==> config.mk <==
export PLATFORM = asap7
export DESIGN_NAME = symmetry_scan_sequencer
export DESIGN_NICKNAME = d
export VERILOG_FILES = /design/src/rtl/symmetry_scan_sequencer.sv
export SDC_FILE = /design/constraint.sdc
export NUM_CORES = 1
export LEC_CHECK = 0
export ABC_AREA = 1
export BUFFER_PORTS_ARGS = -buffer_cell BUFx2_ASAP7_75t_R
export CORE_MARGIN = 1.5
export CORE_UTILIZATION = 30
export CORNER = TC
export CTS_CLUSTER_SIZE = 14
export DETAILED_ROUTE_END_ITERATION = 16
export GPL_TIMING_DRIVEN = 0
export SLEW_MARGIN = 20
export SYNTH_ARGS = -nofsm -noshare
export SYNTH_HDL_FRONTEND = slang
export SYNTH_SLANG_ARGS = --single-unit
==> constraint.sdc <==
# times in ps, capacitances in fF
create_clock -name clk -period 560 [get_ports clk]
set_input_delay 56 -clock clk [delete_from_list [all_inputs] [get_ports clk]]
set_output_delay 56 -clock clk [all_outputs]
set_load 10 [all_outputs]
==> src/rtl/symmetry_scan_sequencer.sv <==
// symmetry_scan_sequencer
//   Frames a raster pixel stream for symmetry_monitor (valid/EOL/x/center),
//   inserts the FLUSH/EOL/EVAL dead cycles after each line, thresholds and
//   debounces the monitor metrics, and issues the reflex trigger.
//   Optional feature macro: SYM_SEQ_SPREAD_CHECK_EN (adds the spread check and
//   widens reflex_cause to 3 bits).
module symmetry_scan_sequencer #(
    parameter int LINE_WIDTH      = 640,
    parameter int LINES_PER_FRAME = 480,
    parameter int DEBOUNCE        = 2
) (
    input  logic               clk,
    input  logic               rst_n,
    input  logic               enable,
    input  logic [9:0]         cfg_center_x,
    input  logic [23:0]        cfg_drift_thr,
    input  logic [23:0]        cfg_jerk_thr,
    input  logic               s_valid,
    output logic               s_ready,
    input  logic [7:0]         s_pixel,
    input  logic               s_sof,
    output logic               mon_valid_pixel,
    output logic               mon_end_of_line,
    output logic [7:0]         mon_pixel_val,
    output logic [9:0]         mon_x_coord,
    output logic [9:0]         mon_center_x,
    input  logic signed [23:0] mon_drift,
    input  logic signed [23:0] mon_jerk,
`ifdef SYM_SEQ_SPREAD_CHECK_EN
    input  logic signed [31:0] mon_spread,
    input  logic [31:0]        cfg_spread_thr,
    output logic [2:0]         reflex_cause,
`else
    output logic [1:0]         reflex_cause,
`endif
    output logic               reflex_trigger,
    output logic               reflex_dir,
    output logic               frame_done,
    output logic [8:0]         line_count,
    output logic               sync_err
);

`ifdef SYM_SEQ_SPREAD_CHECK_EN
    localparam int CAUSE_W = 3;
`else
    localparam int CAUSE_W = 2;
`endif
    localparam int              CNT_W     = (DEBOUNCE < 1) ? 1 : $clog2(DEBOUNCE + 1);
    localparam logic [CNT_W-1:0] CNT_MAX  = CNT_W'(DEBOUNCE);
    localparam logic [9:0]      X_LAST    = 10'(LINE_WIDTH - 1);
    localparam logic [8:0]      LINE_LAST = 9'(LINES_PER_FRAME - 1);

    typedef enum logic [2:0] {
        ST_IDLE,
        ST_SCAN,
        ST_FLUSH,
        ST_EOL,
        ST_EVAL,
        ST_ABORT
    } state_t;

    // Magnitude of a 24-bit signed metric; the most negative value saturates.
    function automatic logic [23:0] abs_sat24(input logic signed [23:0] v);
        logic [23:0] r;
        if (!v[23])              r = $unsigned(v);
        else if (v[22:0] == '0)  r = 24'h7F_FFFF;
        else                     r = $unsigned(-v);
        return r;
    endfunction

`ifdef SYM_SEQ_SPREAD_CHECK_EN
    // Magnitude of a 32-bit signed metric; the most negative value saturates.
    function automatic logic [31:0] abs_sat32(input logic signed [31:0] v);
        logic [31:0] r;
        if (!v[31])              r = $unsigned(v);
        else if (v[30:0] == '0)  r = 32'h7FFF_FFFF;
        else                     r = $unsigned(-v);
        return r;
    endfunction
`endif

    state_t               state_q, state_d;
    logic [9:0]           x_q, x_d;
    logic [8:0]           line_q, line_d;
    logic [CNT_W-1:0]     cnt_q, cnt_d;
    logic [9:0]           center_q, center_d;
    logic                 mvalid_q, mvalid_d;
    logic                 meol_q, meol_d;
    logic [7:0]           mpix_q, mpix_d;
    logic [9:0]           mx_q, mx_d;
    logic                 trig_q, trig_d;
    logic                 dir_q, dir_d;
    logic [CAUSE_W-1:0]   cause_q, cause_d;
    logic                 fdone_q, fdone_d;
    logic                 serr_q, serr_d;

    logic                 accept;
    logic                 drift_over, jerk_over, spread_over;
    logic                 drift_hit;
    logic [CNT_W-1:0]     cnt_eval;

    // Ready depends only on state (and enable while idle), never on s_* inputs.
    always_comb begin
        s_ready = 1'b0;
        if (state_q == ST_IDLE)      s_ready = enable;
        else if (state_q == ST_SCAN) s_ready = 1'b1;
    end

    assign accept = s_valid & s_ready;

    // Threshold comparisons and debounce update used in the EVAL cycle.
    always_comb begin
        drift_over = abs_sat24(mon_drift) > cfg_drift_thr;
        jerk_over  = abs_sat24(mon_jerk)  > cfg_jerk_thr;
`ifdef SYM_SEQ_SPREAD_CHECK_EN
        spread_over = abs_sat32(mon_spread) > cfg_spread_thr;
`else
        spread_over = 1'b0;
`endif
        cnt_eval = '0;
        if (drift_over) cnt_eval = (cnt_q == CNT_MAX) ? CNT_MAX : cnt_q + 1'b1;
        drift_hit = drift_over && (cnt_eval == CNT_MAX);
    end

    // Next-state and registered-output computation for the line sequencer.
    always_comb begin
        state_d  = state_q;
        x_d      = x_q;
        line_d   = line_q;
        cnt_d    = cnt_q;
        center_d = center_q;
        mvalid_d = 1'b0;
        meol_d   = 1'b0;
        mpix_d   = mpix_q;
        mx_d     = mx_q;
        trig_d   = 1'b0;
        dir_d    = dir_q;
        cause_d  = cause_q;
        fdone_d  = 1'b0;
        serr_d   = serr_q;

        case (state_q)
            ST_IDLE: begin
                if (!enable) serr_d = 1'b0;
                // The SOF beat is pixel 0 of line 0; other beats are dropped.
                if (accept && s_sof) begin
                    center_d = cfg_center_x;
                    cnt_d    = '0;
                    line_d   = '0;
                    mvalid_d = 1'b1;
                    mpix_d   = s_pixel;
                    mx_d     = '0;
                    if (X_LAST == 10'd0) begin
                        x_d     = '0;
                        state_d = ST_FLUSH;
                    end else begin
                        x_d     = 10'd1;
                        state_d = ST_SCAN;
                    end
                end
            end
            ST_SCAN: begin
                if (accept) begin
                    if (s_sof && (x_q != '0 || line_q != '0)) begin
                        // Misplaced SOF: drop the beat and flush the monitor.
                        serr_d  = 1'b1;
                        cnt_d   = '0;
                        x_d     = '0;
                        meol_d  = 1'b1;
                        state_d = ST_ABORT;
                    end else begin
                        mvalid_d = 1'b1;
                        mpix_d   = s_pixel;
                        mx_d     = x_q;
                        if (x_q == X_LAST) begin
                            x_d     = '0;
                            state_d = ST_FLUSH;
                        end else begin
                            x_d = x_q + 10'd1;
                        end
                    end
                end
            end
            ST_FLUSH: begin
                meol_d  = 1'b1;
                state_d = ST_EOL;
            end
            ST_EOL: begin
                state_d = ST_EVAL;
            end
            ST_EVAL: begin
                cnt_d = cnt_eval;
                if (drift_hit || jerk_over || spread_over) begin
                    trig_d = 1'b1;
                    dir_d  = ~mon_drift[23];
`ifdef SYM_SEQ_SPREAD_CHECK_EN
                    cause_d = {spread_over, jerk_over, drift_hit};
`else
                    cause_d = {jerk_over, drift_hit};
`endif
                end
                if (line_q == LINE_LAST) begin
                    line_d  = '0;
                    fdone_d = 1'b1;
                    state_d = ST_IDLE;
                end else begin
                    line_d  = line_q + 9'd1;
                    state_d = enable ? ST_SCAN : ST_IDLE;
                end
            end
            ST_ABORT: begin
                state_d = ST_IDLE;
            end
            default: begin
                state_d = ST_IDLE;
            end
        endcase
    end

    // State and output registers, all returned to zero by the async reset.
    always_ff @(posedge clk or negedge rst_n) begin
        if (!rst_n) begin
            state_q  <= ST_IDLE;
            x_q      <= '0;
            line_q   <= '0;
            cnt_q    <= '0;
            center_q <= '0;
            mvalid_q <= 1'b0;
            meol_q   <= 1'b0;
            mpix_q   <= '0;
            mx_q     <= '0;
            trig_q   <= 1'b0;
            dir_q    <= 1'b0;
            cause_q  <= '0;
            fdone_q  <= 1'b0;
            serr_q   <= 1'b0;
        end else begin
            state_q  <= state_d;
            x_q      <= x_d;
            line_q   <= line_d;
            cnt_q    <= cnt_d;
            center_q <= center_d;
            mvalid_q <= mvalid_d;
            meol_q   <= meol_d;
            mpix_q   <= mpix_d;
            mx_q     <= mx_d;
            trig_q   <= trig_d;
            dir_q    <= dir_d;
            cause_q  <= cause_d;
            fdone_q  <= fdone_d;
            serr_q   <= serr_d;
        end
    end

    assign mon_valid_pixel = mvalid_q;
    assign mon_end_of_line = meol_q;
    assign mon_pixel_val   = mpix_q;
    assign mon_x_coord     = mx_q;
    assign mon_center_x    = center_q;
    assign reflex_trigger  = trig_q;
    assign reflex_dir      = dir_q;
    assign reflex_cause    = cause_q;
    assign frame_done      = fdone_q;
    assign line_count      = line_q;
    assign sync_err        = serr_q;

endmodule

-- Word level (Yosys, flattened, before mapping)
Index checks and enable logic that the tools add are counted.
- flip-flop bits (word level): 60
- output and inout bits: 46
- add/subtract/negate cells: 5
- order comparisons: 2
- equality and inequality tests: 14
- multiplexer cells: 50
- bitwise logic cells: 2
- reduce and logical (&&, ||, !) cells: 21
- operators by type and width (operator ; count):
    $mux 24 ; 4
    $mux 10 ; 7
    $gt 24x24->1 ; 2
    $neg 24->24 ; 2
    $logic_not 23->1 ; 2
    $pmux 10 s2 ; 2
    $mux 8 ; 3
    $mux 9 ; 2
    $pmux 9 s2 ; 1
    $mux 1 ; 16
    $pmux 8 s2 ; 1
    $pmux 3 s5 ; 1
    $mux 3 ; 4
    $reduce_and 4->1 ; 3
    $add 10x1->10 const B ; 1
    $eq 10x10->1 const B ; 1
    $mux 2 ; 5
    $reduce_bool 10->1 ; 1
    $add 9x1->9 const B ; 1
    $eq 9x9->1 const B ; 1
    $reduce_bool 9->1 ; 1
    $eq 3x2->1 const B ; 2
    $ne 2x2->1 const B ; 3
    $pmux 1 s2 ; 3
    other kinds (16) ; 25

-- Longest topological paths before layout
Gate-level depths: netlist of the first run.
- word-level depth: 10
- depth in mapped cells: 19
- depth with buffers taken out: 18

-- Worst setup path after synthesis of the first run
OpenSTA, ideal clock, no wires.
- path kind: reg-to-reg
- from: reg state_q[0]
- to: reg mx_q[7], in the netlist mon_x_coord[7]
- setup time: 20.4 ps
- arrival: 424.6 ps
- data required time: 539.6 ps
- path slack: 115.0 ps
- cell stages (with the launch flop): 14
- path buffers: 1
- clock period less this slack: 445.0 ps
- path through: DFFASRHQNx1 > INVx1 > AND3x1 > INVx1 > NAND2x1 > INVx1 > OR3x1 > NOR2x1 > AO21x1 > INVx1 > NOR2x1 > BUFx2 > AND3x1 > AO21x1
- word-level cells in the longest chain between the ends: 7
- ends and longest elaborated chain (what ; line ; text):
    start: declaration ; 82 ; state_t state_q, state_d;
    start signal: assignment ; 238 ; state_q <= state_d;
    $eq 3x1->1 ; 106 ; else if (state_q == ST_SCAN) s_ready = 1'b1;
    $mux 1 ; 106 ;
    $mux 1 (*) ; 105 ; if (state_q == ST_IDLE) s_ready = enable;
    via s_ready ; 19 ; output logic s_ready,
    $and 1x1->1 (*) ; 109 ; assign accept = s_valid & s_ready;
    $logic_and 1x1->1 ; 146 ; if (accept && s_sof) begin
    $ne 2x1->1 (no line) ; n/a ;
    $reduce_and 4->1 (no line) (*) ; n/a ;
    end signal: assignment ; 246 ; mx_q <= mx_d;
    end: declaration ; 90 ; logic [9:0] mx_q, mx_d;
Mark *: on every way through the listed nets, which the timed path passes. The rest lies on a longest branch.
A chain may end at the register's enable or synchronous reset.

-- Worst setup path after layout of the first run
- from: reg state_q[0]
- to: reg mx_q[7], in the netlist mon_x_coord[7]
- word-level cells in the longest chain between the ends: 7
- ends and longest elaborated chain (what ; line):
    $eq 3x1->1 ; 106, 142
    $mux 1 ; 106
    $mux 1 ; 105
    $and 1x1->1 ; 109
    $logic_and 1x1->1 ; 146
    $ne 2x1->1 (no line) ; n/a
    $reduce_and 4->1 (no line) ; n/a
Parallel ways exist; a longest one is shown, timed or not.

==> results.json, run 1 <==
{
  "status": "completed",
  "synthFlopType": "DFFASRHQNx1",
  "die_x_um": 21.6,
  "max_freq_mhz": 2290,
  "p_sw_share_pct": 51.2,
  "portBuffers": 162,
  "routedWlPerCell_um": 1.81,
  "dp_hpwl_um": 2090,
  "p_total_w": 0.000774,
  "cts_max_level": 3,
  "crit_type": "reg -> reg",
  "cts_root_buf": "BUFx4",
  "power_switching_w": 0.000396,
  "place_ws_ps": 68.7,
  "wl_um": 2350,
  "cp-startpoint": "state_q[0]$_DFFE_PN0P_",
  "holdCritPathClass": "in -> async",
  "synth.distinct_cells": 40,
  "total_leakage_power_nw": 85.1,
  "clockBufferDepth": 2,
  "highest_layer": "M5",
  "dr_wl_m4_um": 198,
  "p_clk_share_pct": 12.0,
  "clk-insertion-delay-late_ps": 61,
  "dieArea_um2": 465,
  "reg2reg_slack_ps": 124,
  "clock-sinks": 60,
  "internal_power_w": 0.000377,
  "core_area_um2": 340,
  "layout-drive-gt1-share_pct": 27.3,
  "maxSlewHeadroom_pct": 76.7,
  "setup_ws_ps": 124,
  "p_comb_share_pct": 63.8,
  "start_util_pct": 30.4,
  "worstPathRequired_ps": 603,
  "die_h_um": 21.6,
  "area_delta_synth_final_pct": 20.0,
  "finalSetupViolCount": 0,
  "avgSynthCellArea_um2": 0.112,
  "path_clk_slew_ps": 20,
  "cp-end-kind": "flop",
  "ys.warnings.count": 1,
  "cts_tree": "done",
  "vias_per_cell": 6.23,
  "drcViolationCount": 0,
  "slew_violations": 0,
  "cap_violations": 0,
  "period_share_pct": 77.9,
  "critPathMaxFanout": 10,
  "multiInputGateArea_um2": 71.2,
  "reg2reg_depth": 13,
  "finalHoldViolations": 0,
  "grt_usage_pct": 6.09,
  "wl_m2_um": 960,
  "antenna_cells": 0,
  "period_minus_slack_ps": 436,
  "gp_congestion": 0.545,
  "cts_made_buffers": 9,
  "postCtsSetupBuffers": 0,
  "r2r_end": "mon_x_coord[7]$_DFFE_PN0P_",
  "cp.arrival_ps": 479,
  "grt_pass1_wl_um": 3710,
  "vias": 8075,
  "drt_iter0_markers": 91,
  "synthCells": 922,
  "cellPowerDensity_mw_per_mm2": 6230,
  "fp-row-count": 68,
  "synth_seq_cells": 60,
  "overflow": 0,
  "io_pins": 165,
  "fillers": 1789,
  "layout.nets": 1276,
  "irDropWorstVdd_uv": 1850,
  "mostFrequentLayoutCells": "INVx1 (177), BUFx2 (174), NOR2x1 (123)",
  "seq_power_share_pct": 24.1,
  "clock_skew_ps": 3.73,
  "rsz0062_at_grt": "no",
  "final_common_cell": "INVx1",
  "tns_ps": 0,
  "tightest_slew_ps": 74.7,
  "ant_nets": 0,
  "synth-seq-area-share_pct": 22.0,
  "synthesis.area_um2": 103,
  "grt_max_degree": 26,
  "wl_m3_um": 1100,
  "critPathLaunchType": "flop",
  "regArea_um2": 22.7,
  "grt_pass1_vias": 7653,
  "first_pass_iters": 4,
  "timing.rr.start": "state_q[0]$_DFFE_PN0P_",
  "async_flop_share_pct": 100
}
[cells in the mapped netlist (10+ instances only)]
library cell / instances / area (um2)
INVx1: 177 / 7.74
NOR2x1: 123 / 10.8
NAND2x1: 107 / 9.36
OAI21x1: 74 / 8.63
AOI21x1: 65 / 7.58
AO21x1: 61 / 5.34
DFFASRHQNx1: 60 / 22.7
AND3x1: 43 / 3.76
AND2x2: 35 / 3.06
XOR2x2: 27 / 4.33
NAND3x1: 26 / 4.17
NOR3x1: 23 / 3.69
OA21x2: 13 / 1.33
NOR2x2: 11 / 1.60
BUFx2: 10 / 0.729
[metrics by stage]
stage / area (um2) / utilization, % / hold slack, ps / cells
final: 124 / 36.5 / 14.9 / 1296
after detailed placement: 122 / 36.0 / 56.5 / 1281
after global placement: 122 / 35.8 / 56.6 / 1279
after global routing: 124 / 36.5 / 10.4 / 1296
after CTS: 124 / 36.5 / 12.9 / 1296
after floorplan: 106 / - / 34.8 / 981
[routing by layer]
metal	global-route usage (%)	vias up
M6	0	0
M7	0	-
M3	12.2	339
M1	-	3335
M5	1.51	0
M4	2.13	97
M2	13.8	4304
[worst max path at each step]
stage	endpoint	slack, ps	cells past startpoint
after floorplan	mon_x_coord[7]$_DFFE_PN0P_	115	13
after global placement	reflex_dir$_DFFE_PN0P_	72	18
after detailed placement	reflex_dir$_DFFE_PN0P_	69	18
after CTS	mon_x_coord[7]$_DFFE_PN0P_	122	13
after global routing	x_q[0]$_DFFE_PN0P_	102	13
final	mon_x_coord[7]$_DFFE_PN0P_	124	13
[kinds of logic after synthesis]
logic type / Yosys count / synth area share [%]
flops: 60 / 22.0
simple gates: 403 / 39.7
other cells: 1 / 0.0423
xor+xnor: 34 / 5.30
compound gates: 224 / 23.5
buf+inv: 198 / 9.21
fa+ha+maj: 2 / 0.254
[power groups by stage]
| stage | sequential (W) | combinational, W | clock, W |
|---|---|---|---|
| floorplan | 0.000187 | 0.000402 | 0 |
| global placement | 0.000189 | 0.000493 | 0 |
| detailed placement | 0.000190 | 0.000496 | 0 |
| CTS | 0.000187 | 0.000498 | 0.0000952 |
| global route | 0.000190 | 0.000517 | 0.0000993 |
| finish | 0.000187 | 0.000494 | 0.0000931 |
[repair_timing]
action	CTS	global route
gates resized for setup	0	0
endpoints found under the hold margin	11	0
endpoints found under the setup margin	0	0
hold buffers	1	0
[sequential cells by signal, summed over array words and instances (netlist names), 2 cells and up]
register,flops
mon_pixel_val,8
x_q,10
state_q,3
mon_center_x,10
cnt_q,2
line_count,9
mon_x_coord,10
reflex_cause,2
[worst max-delay path: stages, from the launching register on]
cell         delay [ps]
DFFASRHQNx1          72
INVx1                19
AND3x1               42
INVx1                22
NAND2x1              20
INVx1                11
OR3x1                32
NOR2x1               22
AO21x1               28
INVx1                13
NOR2x1               35
BUFx2                51
AND3x1               34
AO21x1               16
[layout make-up]
cell class	instances	area share (%)
flip-flops and latches	60	18.3
plain buffers	15	1.08
clock buffers	13	1.24
multi-input cells	663	57.3
inverters	183	6.60
repair buffers	165	10.1
clock inverters	1	0.0587
tie cells	60	2.11
well taps	136	3.19
Note: power is estimated with default switching activity, not from simulation.
==> inputs of run 2 (changes only) <==
--- a/config.mk
+++ b/config.mk
@@ -5,7 +5,7 @@
 export SDC_FILE = /design/constraint.sdc
 export NUM_CORES = 1
 export LEC_CHECK = 0
-export ABC_AREA = 1
+export ABC_AREA = 0
 export BUFFER_PORTS_ARGS = -buffer_cell BUFx2_ASAP7_75t_R
 export CORE_MARGIN = 1.5
 export CORE_UTILIZATION = 30
==> constraint.sdc (replaced) <==
# times in ps, capacitances in fF
create_clock -name clk -period 355 [get_ports clk]
set_input_delay 35.5 -clock clk [delete_from_list [all_inputs] [get_ports clk]]
set_output_delay 35.5 -clock clk [all_outputs]
set_load 10 [all_outputs]
==> results.json, run 2 <==
{
  "synth_seq_cells": 60,
  "synthTopCellsByArea": "DFFASRHQNx1 (25%), XNOR2x2 (6.9%), AND3x1 (5.9%)",
  "worstPathRequired_ps": 396,
  "cts_root_buf": "BUFx4",
  "max_freq_mhz": 2460,
  "internal_power_w": 0.000635,
  "vias_per_cell": 6.98,
  "clock-sinks": 60,
  "drcViolationCount": 0,
  "cp-end-kind": "flop",
  "period_share_pct": 114,
  "final_cell_area_um2": 120,
  "maxSlewHeadroom_pct": 69.1,
  "power_switching_w": 0.000598,
  "reg2reg_depth": 10,
  "final_common_cell": "BUFx2",
  "stdcell_count": 1177,
  "fin_util_pct": 39.6,
  "tightest_slew_ps": 98.9,
  "io_pins": 165,
  "drt_iter0_markers": 219,
  "synthFlopType": "DFFASRHQNx1",
  "r2r_end": "x_q[9]$_DFFE_PN0P_",
  "yosysTopAreaCellShare_pct": 24.5,
  "cp_num_buf_inv": 2,
  "first_pass_iters": 4,
  "finalHoldViolations": 0,
  "cellPowerDensity_mw_per_mm2": 10300,
  "setup_ws_ps": -51.4,
  "holdCritPathClass": "in -> async",
  "crit_family": "simple AND/OR/NAND/NOR gates",
  "yosysMostFrequentCell": "INVx1",
  "violations": "negative setup slack",
  "synthCells": 771,
  "rsz0062_at_grt": "yes",
  "vias": 8219,
  "cts_max_level": 3,
  "avgSynthCellArea_um2": 0.120,
  "portBuffers": 158,
  "critPathMostFrequentCell": "OR5x1",
  "wl_m2_um": 1000,
  "grt_pass1_wl_um": 3810,
  "placed_cells": 1118,
  "critPathMaxFanout": 5,
  "cap_violations": 0,
  "cp.arrival_ps": 448,
  "die_h_um": 20.6,
  "crit_type": "in -> reg",
  "period_minus_slack_ps": 406,
  "mostFrequentLayoutCells": "BUFx2 (159), INVx1 (104), AND3x1 (63)",
  "p_sw_share_pct": 48.5,
  "fp-row-count": 64,
  "die_x_um": 20.6,
  "overflow": 0,
  "finalSetupViolCount": 6,
  "wl_m3_um": 1110,
  "routedWlPerCell_um": 2.09,
  "synth_common_cells": "INVx1 (106), AND3x1 (63), DFFASRHQNx1 (60)",
  "cts_made_buffers": 9,
  "async_flop_share_pct": 100,
  "wl_um": 2460,
  "ant_nets": 0,
  "p_comb_share_pct": 64.7,
  "p_clk_share_pct": 13.1,
  "critPathLaunchType": "input pin",
  "layout-drive-gt1-share_pct": 43.9,
  "clock_skew_ps": 4.45,
  "status": "finished with violations",
  "path_clk_slew_ps": 20,
  "cp-startpoint": "mon_jerk[16]",
  "start_util_pct": 30.6,
  "cts_tree": "done",
  "irDropWorstVdd_uv": 3650,
  "clockBufferDepth": 2,
  "core_area_um2": 303,
  "ys.warnings.count": 1,
  "cp-endpoint": "reflex_dir$_DFFE_PN0P_",
  "dieArea_um2": 424,
  "synth-seq-area-share_pct": 24.5,
  "dpl_cell_area_um2": 112,
  "gp_congestion": 0.557,
  "total_leakage_power_nw": 96.1,
  "cp_num_cells": 13,
  "grt_pass1_vias": 7486,
  "grt_usage_pct": 6.76,
  "reg2reg_slack_ps": 6,
  "seq_power_share_pct": 22.2,
  "crit_path_max_incr_delay_ps": 58,
  "synthesis.area_um2": 92.8,
  "crit_slowest_cell": "OR5x1",
  "area_delta_synth_final_pct": 29.3,
  "dp_hpwl_um": 2030,
  "slew_violations": 0,
  "place_ws_ps": -168,
  "timing.rr.start": "state_q[2]$_DFFE_PN0P_",
  "antenna_cells": 0,
  "synth_largest_area_cell": "DFFASRHQNx1",
  "clk-insertion-delay-late_ps": 62,
  "dr_wl_m4_um": 254,
  "synth.distinct_cells": 45,
  "layout.nets": 1163,
  "grt_max_degree": 23,
  "path_cells": "BUFx12f, OR5x1, OR3x1, OR4x1, BUFx6f, AND2x4, AO32x1, OR5x1, OA22x2, OA31x2, AO221x2, AND2x2, AOI221x1"
}
-- run 2: worst register-to-register path: stages, from the launching register on --
cell and delay (ps):
DFFASRHQNx1 55, BUFx2 33, AND3x1 34, OA211x2 31, AND2x4 22, AOI21x1 11, OR4x1 44, OR3x1 32
OR2x2 31, OAI21x1 15, AND3x1 25
-- run 2: timing repair --
action	in CTS	in global routing
endpoints found under the hold margin	18	0
resized for setup	53	20
pin swaps	45	25
setup endpoints to repair	12	12
setup buffers	39	8
hold buffers	1	0
gates cloned	2	0
-- run 2: logic make-up after synthesis --
group,Yosys count,synth area share (%)
AO/OA/AOI/OAI,206,26.2
XOR/XNOR,54,9.38
adder cells (fa/ha/maj),6,0.848
buffers and inverters,142,8.26
flip-flops,60,24.5
other,1,0.0471
AND/OR/NAND/NOR,302,30.7
-- run 2: final cells by class --
class,count,area (um2)
plain buffers,29,3.03
clock buffers,12,1.50
clock inverters,4,0.350
fillers,1594,183
inverters,106,4.67
multi-input cells,568,63.2
flip-flops and latches,60,22.7
well taps,128,3.73
tie cells,60,2.62
repair buffers,210,18.1
-- run 2: power groups by stage --
stage	sequential, W	combinational (W)	clock [W]
finish	0.000274	0.000798	0.000161
CTS	0.000276	0.000795	0.000164
global placement	0.000281	0.000761	0
detailed placement	0.000281	0.000764	0
floorplan	0.000276	0.000613	0
global route	0.000277	0.000831	0.000170
-- run 2: metal layers --
layer | vias to the layer above | share of wire [%] | global-route usage, %
M1 | 3227 | - | -
M2 | 4417 | 41 | 15.9
M3 | 487 | 45 | 12.8
M4 | 88 | 10 | 2.58
M5 | 0 | 3.6 | 1.81
M6 | 0 | 0 | 0
M7 | - | 0 | 0
-- run 2: worst min path at each step --
stage,from,end,slack [ps]
after global placement,mon_x_coord[9]$_DFFE_PN0P_,mon_x_coord[9]$_DFFE_PN0P_,57
final,rst_n,mon_pixel_val[7]$_DFFE_PN0P_,0.5
after CTS,rst_n,mon_pixel_val[7]$_DFFE_PN0P_,0.7
after floorplan,rst_n,cnt_q[0]$_DFFE_PN0P_,14
after detailed placement,rst_n,mon_pixel_val[7]$_DFFE_PN0P_,54
after global routing,rst_n,mon_pixel_val[7]$_DFFE_PN0P_,0.2
-- run 2: metrics by stage --
stage	hold slack [ps]	TNS [ps]	power [W]
final	0.494	-258	0.00123
after global routing	0.233	-308	0.00128
after CTS	0.729	-285	0.00124
after detailed placement	53.6	-1024	0.00105
after global placement	56.8	-1018	0.00104
after floorplan	14.3	-585	0.000889
==> inputs of run 3 (changes only) <==
--- a/config.mk
+++ b/config.mk
@@ -13,6 +13,7 @@
 export CTS_CLUSTER_SIZE = 14
 export DETAILED_ROUTE_END_ITERATION = 16
 export GPL_TIMING_DRIVEN = 0
+export SKIP_CTS_REPAIR_TIMING = 1
 export SLEW_MARGIN = 20
 export SYNTH_ARGS = -nofsm -noshare
 export SYNTH_HDL_FRONTEND = slang
==> results.json, run 3 (synthesis results as in run 2) <==
{
  "holdCritPathClass": "in -> async",
  "cp-startpoint": "mon_jerk[20]",
  "tightest_slew_ps": 99.0,
  "period_share_pct": 118,
  "setup_ws_ps": -62.3,
  "drt_iter0_markers": 218,
  "drcViolationCount": 0,
  "grt_pass1_wl_um": 3730,
  "layout.nets": 1175,
  "p_total_w": 0.00124,
  "period_minus_slack_ps": 417,
  "crit_family": "simple AND/OR/NAND/NOR gates",
  "clockBufferDepth": 2,
  "antenna_cells": 0,
  "finalHoldViolations": 0,
  "cts_root_buf": "BUFx4",
  "cts_made_buffers": 9,
  "routedWlPerCell_um": 2.08,
  "critPathMaxFanout": 10,
  "cp.arrival_ps": 459,
  "cellPowerDensity_mw_per_mm2": 10300,
  "clock-sinks": 60,
  "irDropWorstVdd_uv": 3830,
  "rsz0062_at_grt": "yes",
  "cts_max_level": 3,
  "fp-row-count": 64,
  "slew_violations": 0,
  "layout-drive-gt1-share_pct": 44.4,
  "path_cells": "BUFx12f, OR5x1, BUFx3, OR3x1, OR4x1, BUFx6f, BUFx6f, AO21x1, AO221x1, OR3x1, OA31x2, AO221x2, AND2x2, AOI221x1",
  "wl_um": 2470,
  "portBuffers": 158,
  "finalSetupViolCount": 8,
  "cp-end-kind": "flop",
  "violations": "negative setup slack",
  "cap_violations": 0,
  "area_delta_synth_final_pct": 30.4,
  "die_x_um": 20.6,
  "holdWs_ps": 0.531,
  "crit_type": "in -> reg",
  "dpl_cell_area_um2": 112,
  "worstPathRequired_ps": 396,
  "vias_per_cell": 6.94,
  "first_pass_iters": 4,
  "grt_usage_pct": 6.63,
  "overflow": 0,
  "io_pins": 165,
  "status": "finished with violations",
  "ant_nets": 0,
  "maxSlewHeadroom_pct": 69.1,
  "clock_skew_ps": 5.04,
  "start_util_pct": 30.6,
  "final_cell_area_um2": 121,
  "dieArea_um2": 424,
  "dp_hpwl_um": 2030,
  "die_h_um": 20.6,
  "max_freq_mhz": 2400,
  "crit_slowest_cell": "OR4x1",
  "path_clk_slew_ps": 20,
  "critPathLaunchType": "input pin",
  "vias": 8246,
  "core_area_um2": 303,
  "gp_congestion": 0.557,
  "cts_tree": "done",
  "grt_max_degree": 23,
  "grt_pass1_vias": 7246,
  "crit_path_max_incr_delay_ps": 51,
  "timing.rr.start": "state_q[2]$_DFFE_PN0P_",
  "clk-insertion-delay-late_ps": 63,
  "final_common_cell": "BUFx2",
  "mostFrequentLayoutCells": "BUFx2 (165), INVx1 (104), AND3x1 (63)",
  "cp_num_buf_inv": 4,
  "total_leakage_power_nw": 98.3
}
run 3: path summary, 6_finish.rpt:
kind | slack, ps | to | cells after the start
max | -62 | reflex_dir$_DFFE_PN0P_ | 14
min | 0.5 | mon_pixel_val[7]$_DFFE_PN0P_ | 2
max in group asynchronous | 286 | line_count[5]$_DFFE_PN0P_ | 3
max reg2reg | -22 | x_q[9]$_DFFE_PN0P_ | 11
min in group clk | 3 | mon_center_x[9]$_DFFE_PN0P_ | 3
min reg2reg | 56 | mon_x_coord[9]$_DFFE_PN0P_ | 1
run 3: per-layer routing:
metal | up-vias | global-route usage (%) | wire length [um]
M7 | - | 0 | 0
M4 | 88 | 2.56 | 271
M2 | 4410 | 15.8 | 991
M3 | 494 | 12.3 | 1120
M5 | 2 | 1.79 | 88
M6 | 0 | 0 | 0
M1 | 3252 | - | -
run 3: where the power goes:
group | switching, W | internal (W) | leakage, nW
Sequential | 0.0000318 | 0.000242 | 9.40
Clock | 0.0000779 | 0.0000837 | 2.34
Combinational | 0.000490 | 0.000317 | 86.6
run 3: worst reg2reg max path, stage delays in order (launching register included):
cell,delay (ps)
DFFASRHQNx1,55
BUFx2,33
AND3x1,33
BUFx6f,19
OA211x2,27
AND2x4,22
AOI21x1,19
OR4x1,47
OR3x1,35
OR2x2,33
OAI21x1,14
AND3x1,25
run 3: stage by stage:
step                setup WS, ps  utilization, %  setup TNS [ps]  cells
floorplan                   -114               -            -585    830
global placement            -166            36.7           -1018   1116
detailed placement          -168            36.9           -1024   1118
CTS                        -96.2            37.5            -636   1134
global route               -70.4            39.9            -407   1189
finish                     -62.3            39.9            -333   1189
run 3: area by class of cell:
type | count | area [um2]
fillers | 1610 | 182
tie cells | 60 | 2.62
multi-input cells | 569 | 63.1
clock buffers | 12 | 1.50
repair buffers | 217 | 18.8
well taps | 128 | 3.73
plain buffers | 33 | 3.53
clock inverters | 4 | 0.350
flip-flops and latches | 60 | 22.7
inverters | 106 | 4.67
